File: src/rtl/sync_fifo.sv
// Single-clock FIFO with registered read data and full/empty flags.
// Define FIFO_STATUS_EN to add the count, overflow and underflow status ports.
module sync_fifo #(
    parameter int DATA_WIDTH = 8,
    parameter int ADDR_WIDTH = 3
) (
    input  logic                  clk,
    input  logic                  rst,
    input  logic [DATA_WIDTH-1:0] write_data,
    input  logic                  signal_write,
    input  logic                  signal_read,
`ifdef FIFO_STATUS_EN
    output logic [ADDR_WIDTH:0]   count,
    output logic                  overflow,
    output logic                  underflow,
`endif
    output logic [DATA_WIDTH-1:0] read_data,
    output logic                  full,
    output logic                  empty
);
    localparam int DEPTH = 2 ** ADDR_WIDTH;

    logic [DATA_WIDTH-1:0] mem [DEPTH];
    logic [ADDR_WIDTH:0]   wptr, rptr;
    logic                  wr_en, rd_en;

    // Extra MSB on each pointer tells a full ring apart from an empty one.
    assign empty = (wptr == rptr);
    assign full  = (wptr[ADDR_WIDTH-1:0] == rptr[ADDR_WIDTH-1:0]) &&
                   (wptr[ADDR_WIDTH] != rptr[ADDR_WIDTH]);

    assign wr_en = signal_write && !full;
    assign rd_en = signal_read && !empty;

    // Storage is not reset; the pointers alone define what is valid.
    always_ff @(posedge clk) begin
        if (wr_en)
            mem[wptr[ADDR_WIDTH-1:0]] <= write_data;
    end

    always_ff @(posedge clk or posedge rst) begin
        if (rst) begin
            wptr      <= '0;
            rptr      <= '0;
            read_data <= '0;
        end else begin
            if (wr_en)
                wptr <= wptr + 1'b1;
            if (rd_en) begin
                read_data <= mem[rptr[ADDR_WIDTH-1:0]];
                rptr      <= rptr + 1'b1;
            end
        end
    end

`ifdef FIFO_STATUS_EN
    assign count = wptr - rptr;

    // Sticky until reset so a rejected strobe is never missed.
    always_ff @(posedge clk or posedge rst) begin
        if (rst) begin
            overflow  <= 1'b0;
            underflow <= 1'b0;
        end else begin
            if (signal_write && full)
                overflow <= 1'b1;
            if (signal_read && empty)
                underflow <= 1'b1;
        end
    end
`endif

endmodule

File: config.mk
export PLATFORM = ihp-sg13g2
export DESIGN_NAME = sync_fifo
export DESIGN_NICKNAME = d
export VERILOG_FILES = /design/src/rtl/sync_fifo.sv
export SDC_FILE = /design/constraint.sdc
export NUM_CORES = 1
export LEC_CHECK = 0
export ABC_CLOCK_PERIOD_IN_PS = 1400
export BUFFER_PORTS_ARGS = -buffer_cell sg13g2_buf_2
export CAP_MARGIN = 20
export CORE_MARGIN = 25
export CORE_UTILIZATION = 59
export DETAILED_ROUTE_END_ITERATION = 8
export GPL_TIMING_DRIVEN = 0
export PLACE_DENSITY = 0.81
export SLEW_MARGIN = 25
export SYNTH_ARGS = -nofsm -noshare
export SYNTH_HDL_FRONTEND = slang
export SYNTH_SLANG_ARGS = --single-unit
export TNS_END_PERCENT = 100
File: constraint.sdc
create_clock -name clk -period 1.4 [get_ports clk]
set_input_delay 0.14 -clock clk [delete_from_list [all_inputs] [get_ports clk]]
set_output_delay 0.14 -clock clk [all_outputs]
set_load 0.005 [all_outputs]
[After elaboration in Yosys (flattened, before gate mapping)]
Memory sizes are Yosys's and may differ from the RTL's. A register that Yosys moved wholly into a read port is not among the register bits.
Cells that the tools add are included.
Storage, ports and cells
  memories: 1
  RAM bits: 64
  bits in registers: 8
Memories
  mem: words 8, bits a word 8, rd ports 1, clocked after memory_dff 1, write ports 1, line 23  | logic [DATA_WIDTH-1:0] mem [DEPTH];
Cells by class
  add/sub/neg operators: 2
  equal/unequal tests: 3
  muxes and demuxes: 2
  reduce and logical (&&, ||, !) cells: 5
Operators by type and width (count)
  4-bit by 1-bit adder with 4-bit output, second input constant: 2
  4-bit == test: 1
  3-bit == test: 1
  1-bit logical AND: 3
  1-bit zero test: 2
  1-bit two-way mux: 2
  1-bit != test: 1

[Longest topological paths before layout]
Gate-level depths: netlist of the first run.
  depth in word-level cells: 6
  gate-level depth with buffers: 7
  depth with buffers taken out: 4

[Worst setup path before layout of the first run]
OpenSTA, ideal clock, no wires.
  kind: register -> register
  start point: register wptr[2]
  end point: memory mem[1][0]
  library setup time: 0.122 ns
  cell stages (with the launch flop): 7
  buffers on the path: 2
  required time: 1.278 ns
  slack: 0.121 ns
  arrival time: 1.157 ns
  cells stage by stage: dfrbpq_1 buf_16 xor2_1 nor4_2 buf_8 nor4_2 mux2_1
On the way
  cells in the longest elaborated chain, start to end: 6
RTL lines
  start, declared: line 24  | logic [ADDR_WIDTH:0] wptr, rptr;
  start signal, assigned: line 48  | wptr <= wptr + 1'b1;
  3-bit == test: line 29  | assign full = (wptr[ADDR_WIDTH-1:0] == rptr[ADDR_WIDTH-1:0]) &&
  1-bit logical AND: line 29
  via full: line 18  | output logic full,
  1-bit zero test: line 32  | assign wr_en = signal_write && !full;
  1-bit logical AND: line 32
  1-bit two-way mux: line 37  | if (wr_en)
  1-bit two-way mux (implied by the code): line 38  | mem[wptr[ADDR_WIDTH-1:0]] <= write_data;
  end, declared: line 23
The timed path passes the listed nets, and every way through them passes these cells.

[Worst setup path after layout of the first run]
  start point: register wptr[1]
  end point: memory mem[2][4]
On the way
  cells in the longest elaborated chain, start to end: 6
RTL lines (line)
  3-bit == test: 29
  1-bit logical AND: 29
  1-bit zero test: 32
  1-bit logical AND: 32
  1-bit two-way mux: 37
  1-bit two-way mux (implied by the code): 38
Parallel ways exist; a longest one is shown, timed or not.

==> results.txt, run 1 <==
The post-synthesis sequential area ratio is a little under 60%. The shortest period the worst path allows came out at 1350 ps. The final routed wire length divided by cell count is between 30 and 40 microns. The number of antenna violations at the first check in global routing came out at 0. The post-synthesis register bit count is 80. After routing the design area is between 0.008 and 0.009 sq mm. The number of cells on the worst hold path came out at 3. The count of filler cells inserted in the layout came out at roughly 420.

The area overhead of the layout relative to synthesis is 20.3%. The number of standard cells after synthesis is roughly 230. In this run the number of H-tree levels came out at 4. The max-fanout violation count came out at 1. The x dimension of the die came out at approximately 160 microns. The source-to-sink clock delay at the later pin of the worst-skew pair is between 300 and 400 ps. The final-report setup violation count came out at 0. The worst setup path is of the flop to flop kind. The number of pins with negative max-slew slack in the final report came to 0. Cells fill between 70% and 80% of the core in the end. In this run the critical register-to-register path is captured at mem[2][4]$_DFFE_PP_. The global-route usage over all layers is under 10%.

The power density over cell area is about 1200 mW/mm^2. In the finished design, the share of the clock period the worst path needs comes to about 96%. The hold violation count in the final report came out at 0. The biggest area contributor in the post-synthesis netlist is sg13g2_dfrbpq_1. The relative slew slack came out at 88.5%. At the worst endpoint, the required time is around 1600 ps. The number of buffers inserted by hold repair at cts is 0.

The number of input and output port buffers inserted is 21. The cell-internal power came out at ~7.4 mW. The path class of the tightest hold or removal check is input pin to flop. Summed over all cells, the static leakage comes to 237 nW. The maximum number of pins on one net before global-route repair is 17. The standard-cell row count is 27. The final reports fail on max-fanout violations. The proportion of power drawn by flip-flops and latches came out at between 50 and 60%. The register clock-pin slew on the reported worst setup and hold paths came out at approximately 30 ps. The worst IR drop on VDD is approximately 22000 uV.

The ratio of routed vias to standard cells came out at between 5 and 6. The well tap count is 0. The data arrival at the endpoint of the critical path is approximately 1600 ps. The highest achievable clock rate is 743 MHz. The final net count came out at between 300 and 400. The total number of vias is ~2100. The routed wire length is between 10000 and 15000 microns. The placed instance area came out at 0.00740 sq mm.

The placed cell count came out at roughly 330. For hold timing, the worst endpoint is rptr[1]$_DFFE_PP0P_. For this run, the number of Yosys warnings is 1.

The placeable core region is between 0.01 and 0.015 sq mm. Among all flip-flop cells after synthesis, the most frequent one is sg13g2_dfrbpq_1. The first-pass GRT wire length is approximately 17000 microns.

In the final layout, the share of cells above drive strength 1 is a little under a fifth. The TritonCTS clock tree is done. The setup slack of the worst register-to-register path is about 55 ps. The worst register-to-register path begins at wptr[1]$_DFFE_PP0P_. The worst hold path begins at signal_read. The number of buffers created by CTS came out at 17. The worst setup path is captured at a flop.

The count of pins on the block boundary came out at 22. The total clock sinks is 80. By area the synthesized netlist is led by sg13g2_dfrbpq_1 59%, sg13g2_mux2_1 22%, sg13g2_mux4_1 9.1%, sg13g2_nor4_2 1.6%, sg13g2_xor2_1 1.5%. The HPWL after detailed placement came out at 7550 microns. The first detailed-routing pass ran for 4 iterations. After detailed routing, the number of remaining DRC violations is 0. After synthesis, the most frequently instantiated cells are 80 x sg13g2_dfrbpq_1, 80 x sg13g2_mux2_1, 16 x sg13g2_mux4_1. The total inserted antenna cells is 0. The run finished, with violations left.

The largest fanout on the critical path is 8. The net load switching power came out at 2.07 mW. The mapped netlist covers 0.00667 sq mm.

The synthesized netlist contains 23 unique library cells. The routability congestion estimate from global placement came out at around 0.48. The mean cell area of the mapped netlist is ~29 sq um. The number of max-capacitance violations reported came out at 0.

Clock skew on the completed layout was measured at 2.41 ps. The net switching share of the total power is 21.8%. The residual overflow from global routing is 0. Excluding fillers, the count of instances in the completed layout stands at between 300 and 400. The die outline area came out at approximately 0.024 sq mm. The first-iteration detailed-routing DRC count came out at 124. Clock tree synthesis selected as its root buffer the cell sg13g2_buf_4. The remaining number of nets flagged by the antenna check after routing is 0. The pin slew with the least headroom to its limit came out at 288 ps. The effective utilization at floorplan came out at roughly 62%. The number of cells on the worst reg-to-reg path is 8. The number of global-route vias before repair came out at around 2400. The critical path launch point type is a flop. The vertical extent of the die is between 150 and 200 microns. The share of the synthesized area in the top cell type is 58.7%. No sink is reached through more buffers than the 2 on the longest clock path.

The clock network burns 15.0% of the power. The share of power burned in combinational logic is approximately a third.
-- flip-flops by register name (all words and copies together), names as in the netlist --
| name | count |
|---|---|
| mem | 64 |
| read_data | 8 |
| rptr | 4 |
| wptr | 4 |
-- kinds of logic (layout without fill, tap and decap cells) --
family / count (synthesis) / count (layout) / share of synthesized area [%]
compound gates: 3 / 3 / 0.408
other cells: 1 / 64 / 0.109
xor+xnor: 11 / 11 / 2.39
flops: 80 / 80 / 58.7
simple gates: 21 / 21 / 4.05
buf+inv: 19 / 82 / 3.40
mux: 96 / 96 / 30.9
-- critical path, stage by stage (launching register included) --
cell and delay (ps):
sg13g2_dfrbpq_1 190, sg13g2_buf_8 90, sg13g2_xor2_1 170, sg13g2_nor4_2 100, sg13g2_buf_8 90, sg13g2_buf_8 80
sg13g2_nor4_2 180, sg13g2_buf_1 150, sg13g2_mux2_1 170
-- final cells by class --
| class | count | area (sq um) | share of cell area (%) |
|---|---|---|---|
| multi-input cells | 131 | 2540 | 31.6 |
| tie cells | 64 | 464 | 5.79 |
| flip-flops and latches | 80 | 3920 | 48.8 |
| repair buffers | 47 | 519 | 6.46 |
| clock buffers | 17 | 392 | 4.88 |
| plain buffers | 13 | 165 | 2.06 |
| inverters | 5 | 27.2 | 0.339 |
-- repair_timing --
item	4_1_cts	5_1_grt
setup buffers	10	6
gates resized for setup	14	8
gates cloned	0	0
pin swaps	6	5
setup endpoints to repair	58	73
-- per-layer routing --
metal | part of all wire (%) | wire length (microns) | global-route usage [%]
Metal2 | 55 | 6150 | 16.5
Metal3 | 44 | 4970 | 10.5
Metal4 | 0.73 | 82 | 0
Metal5 | 0 | 0 | 0
-- power by group through the flow --
| stage | Combinational (mW) | Clock, mW | Sequential (mW) |
|---|---|---|---|
| after floorplan | 2.24 | 0 | 4.98 |
| after global placement | 2.71 | 0 | 5.08 |
| after detailed placement | 2.83 | 0 | 5.12 |
| after CTS | 2.98 | 1.45 | 5.09 |
| after global routing | 3.22 | 1.55 | 5.18 |
| final | 3.01 | 1.43 | 5.08 |
-- cells in the final DEF (no fill, tap or decap) --
cell	synthesis	final
sg13g2_o21ai_1	3	3
sg13g2_buf_8	3	26
sg13g2_mux2_1	80	80
sg13g2_nand3_1	2	2
sg13g2_or3_2	1	1
sg13g2_nor2b_1	1	1
sg13g2_tiehi	1	64
sg13g2_or4_1	2	2
sg13g2_nand2_1	2	2
sg13g2_nor4_2	5	7
sg13g2_nand2b_1	1	1
sg13g2_dfrbpq_1	80	79
sg13g2_nand3b_1	1	1
sg13g2_buf_1	4	18
sg13g2_mux4_1	16	16
sg13g2_buf_4	0	6
sg13g2_xor2_1	7	7
sg13g2_nor2_1	3	3
sg13g2_inv_1	5	5
sg13g2_nand4_1	1	1
sg13g2_xnor2_1	4	4
sg13g2_buf_2	6	27
sg13g2_dfrbpq_2	0	1
-- metrics by stage --
stage	setup TNS, ps	total power, mW	hold slack [ps]	worst slack (ps)
global route	-24.2	9.95	13.4	-6.04
detailed placement	-18980	7.95	298	-461
global placement	-7000	7.79	294	-234
floorplan	0	7.22	263	121
finish	0	9.52	33.2	55.0
CTS	0	9.52	18.1	19.3
-- how the worst max path moves through the flow --
| stage | endpoint | startpoint | depth (start not counted) |
|---|---|---|---|
| floorplan | mem[1][0]$_DFFE_PP_ | wptr[2]$_DFFE_PP0P_ | 6 |
| global placement | mem[4][1]$_DFFE_PP_ | wptr[2]$_DFFE_PP0P_ | 6 |
| detailed placement | mem[1][5]$_DFFE_PP_ | wptr[2]$_DFFE_PP0P_ | 7 |
| CTS | mem[7][2]$_DFFE_PP_ | wptr[1]$_DFFE_PP0P_ | 9 |
| global route | mem[7][5]$_DFFE_PP_ | wptr[1]$_DFFE_PP0P_ | 9 |
| finish | mem[2][4]$_DFFE_PP_ | wptr[1]$_DFFE_PP0P_ | 8 |
No activity file was read; power rests on OpenSTA's default activity.
==> run 2, diff against run 1 <==
--- a/config.mk
+++ b/config.mk
@@ -8,7 +8,6 @@
 export ABC_CLOCK_PERIOD_IN_PS = 1400
 export BUFFER_PORTS_ARGS = -buffer_cell sg13g2_buf_2
 export CAP_MARGIN = 20
-export CORE_MARGIN = 25
 export CORE_UTILIZATION = 59
 export DETAILED_ROUTE_END_ITERATION = 8
 export GPL_TIMING_DRIVEN = 0
==> run 2 against run 1 <==
The flow still finishes with violations (max-fanout violations). Combinational power shrank 2%. Global-route usage up 1.0 points. Final area increased by 0.20%. Routed wire length fell by 7.6%. Fmax grew 3.7%. Setup slack improved by 48 ps. Flip-flop and latch count stayed put. Worst hold slack got worse by 2.8 ps. Critical path type unchanged. Largest power group unchanged. Highest routed layer is now Metal5.
==> results.txt, run 2 (same netlist as run 1, synthesis figures left out) <==
The pin slew with the least headroom to its limit came out at 299 ps (+11.3 ps). The die outline area is 0.0200 sq mm (-18%). The post-route worst setup slack came out at 103 ps (+47.6 ps). The biggest cell delay along the critical path came to 190 ps (about the same). The number of flip-flops in the largest register is 64 (unchanged).

The total inserted antenna cells is 0 (unchanged). The effective utilization at floorplan came out at 61.9% (unchanged). The largest individual stage delay along the critical path comes from the cell sg13g2_dfrbpq_1. The source-to-sink clock delay at the later pin of the worst-skew pair is 330 ps (about the same). The number of antenna violations at the first check in global routing was 0 (unchanged). The number of input and output port buffers inserted is 21 (unchanged).

The first-iteration detailed-routing DRC count came to 71 (-43%). The number of buffers created by CTS is 17 (unchanged). Setup repair after global routing left no endpoint under its margin. The total number of vias is 2118 (+0.24%). The final routed wire length divided by cell count was 28.7 microns (-8.4%). The final non-filler cell area came out at 0.00805 sq mm (+0.20%). The residual overflow from global routing came to 0 (unchanged). The routability congestion estimate from global placement was 0.460 (-4.1%).

The checks that failed: max-fanout violations. In the layout the commonest cells are 80 x sg13g2_mux2_1, 78 x sg13g2_dfrbpq_1, 64 x sg13g2_tiehi. The data arrival at the endpoint of the critical path came to 1510 ps (-50 ps). The post-route non-filler standard cell count came out at 360 (+0.84%).

The type of destination of the critical path is a flop. The remaining routing DRC violations is 0 (unchanged). The area growth from synthesis to layout is 20.6%. The path class of the tightest hold or removal check is input pin to flop. The root buffer selected by CTS is sg13g2_buf_4. The placeable core region is 0.0108 sq mm (unchanged).

The shortest period the worst path allows is 1300 ps (-47.6 ps). The worst IR drop on VDD was 6460 uV (-71%). Walking the worst path, the cells encountered are buf_1, buf_4, buf_1, buf_4, mux4_1, mux2_1, mux2_1.

The total negative slack for setup checks came out at 0 ps (unchanged). The worst setup path is of the flop to flop kind. The family of cells with the greatest summed delay on the critical path is buffers and inverters.

The number of buffers and inverters on the critical path came out at 4 (unchanged). The number of buffers between clock root and the deepest sink was 2 (unchanged). The ratio of routed vias to standard cells came out at 5.88 (-0.60%). The data required time at the worst endpoint came out at 1610 ps (about the same). The max-fanout violation count came out at 1 (unchanged).

The x dimension of the die is 141 microns (-9.6%). The register clock-pin slew on the reported worst setup and hold paths is 30 ps (about the same). The final net count is 374 (+0.81%). The hold violation count in the final report was 0 (unchanged).

The HPWL after detailed placement is 7160 microns (-5.1%). The number of global-route vias before repair is 2337 (-1.1%). The run finished, with violations left. The power density over cell area is 1170 mW/mm^2 (-0.99%). The count of pins on the block boundary came out at 22 (unchanged). The remaining number of nets flagged by the antenna check after routing is 0 (unchanged). The well tap count came out at 0 (unchanged). The final-report setup violation count is 0 (unchanged). The ratio of final minimum period to clock period is 92.7% (-3.4 points).

The placed instance area came to 0.00740 sq mm (unchanged). The post-placement worst setup slack is -412 ps (+49.0 ps). The first-pass GRT wire length is 16300 microns (-4.1%). The highest achievable clock rate was 771 MHz (+3.7%). STA classifies the critical path startpoint as a flop.

Leaving out fill and tap cells, the most frequent cell in the layout is sg13g2_mux2_1. The number of pins with negative max-slew slack in the final report came out at 0 (unchanged). The routed wire length is 10300 microns (-7.6%). The vertical extent of the die is 141 microns (-9.6%).

The placed cell count is 326 (unchanged). The minimum hold slack came out at 30.4 ps (-2.76 ps). The total clock sinks came out at 80 (unchanged).

The global-route usage over all layers was 7.62% (+1.0 points). The largest fanout on the critical path came out at 8 (unchanged). The leakage power is 238 nW (+0.65%). The number of detailed-route iterations in the first pass came out at 4 (unchanged). The maximum number of pins on one net before global-route repair is 17 (unchanged).

The number of max-capacitance violations reported is 0 (unchanged). The post-route total power came to 9.44 mW (-0.79%). The standard-cell row count came out at 27 (unchanged). The final standard cell utilization of the core came out at 74.6% (+0.15 points). The TritonCTS clock tree is done. The relative slew slack is 88.1% (-0.45 points). The clock tree skew after final layout came out at 2.23 ps (-0.181 ps). The fraction of final layout cells sized beyond drive strength 1 came out at 20.3% (+1.2 points). The H-tree depth is 4 (unchanged).
-- run 2: changes by cell type in the layout (fill, tap and decap cells not counted), sizes merged --
cell	delta
buf	+3
-- run 2: timing repair --
action | 4_1_cts | 5_1_grt
pin swaps | 7 | 5
hold buffers | 0 | 0
hold endpoints to repair | 0 | 0
setup buffers | 15 | 3
resized for setup | 11 | 15
setup endpoints to repair | 60 | 72
-- run 2: metal layers --
metal / track usage (%) / wire (microns)
Metal4: 0 / 243
Metal2: 19.2 / 5470
Metal3: 12.1 / 4630
Metal5: 0 / 1
-- run 2: worst paths after layout --
check,cells past startpoint,from,end,slack (ps)
setup reg to reg,7,rptr[1]$_DFFE_PP0P_,read_data[4]$_DFFE_PP0P_,100
min in group asynchronous,2,rst,wptr[0]$_DFFE_PP0P_,60
hold / removal,3,signal_read,rptr[1]$_DFFE_PP0P_,30
hold reg to reg,1,rptr[3]$_DFFE_PP0P_,rptr[3]$_DFFE_PP0P_,300
max in group asynchronous,4,rst,rptr[1]$_DFFE_PP0P_,690
setup / recovery,7,rptr[1]$_DFFE_PP0P_,read_data[4]$_DFFE_PP0P_,100
-- run 2: worst reg2reg max path, stage by stage (launching register included) --
cell             delay (ps)
sg13g2_dfrbpq_1         190
sg13g2_buf_1            130
sg13g2_buf_4            170
sg13g2_buf_1            140
sg13g2_buf_4            170
sg13g2_mux4_1           160
sg13g2_mux2_1           120
sg13g2_mux2_1           110
-- run 2: layout make-up --
type / count / area (sq um)
flip-flops and latches: 80 / 3920
fillers: 396 / 2730
multi-input cells: 131 / 2540
repair buffers: 50 / 515
tie cells: 64 / 464
clock buffers: 17 / 392
plain buffers: 13 / 183
inverters: 5 / 27.2
-- run 2: power breakdown --
part	internal, mW	total [mW]	switching [mW]
registers	4.69	5.08	0.388
clock network	0.860	1.42	0.558
logic	1.89	2.95	1.05
total	7.44	9.44	2.00
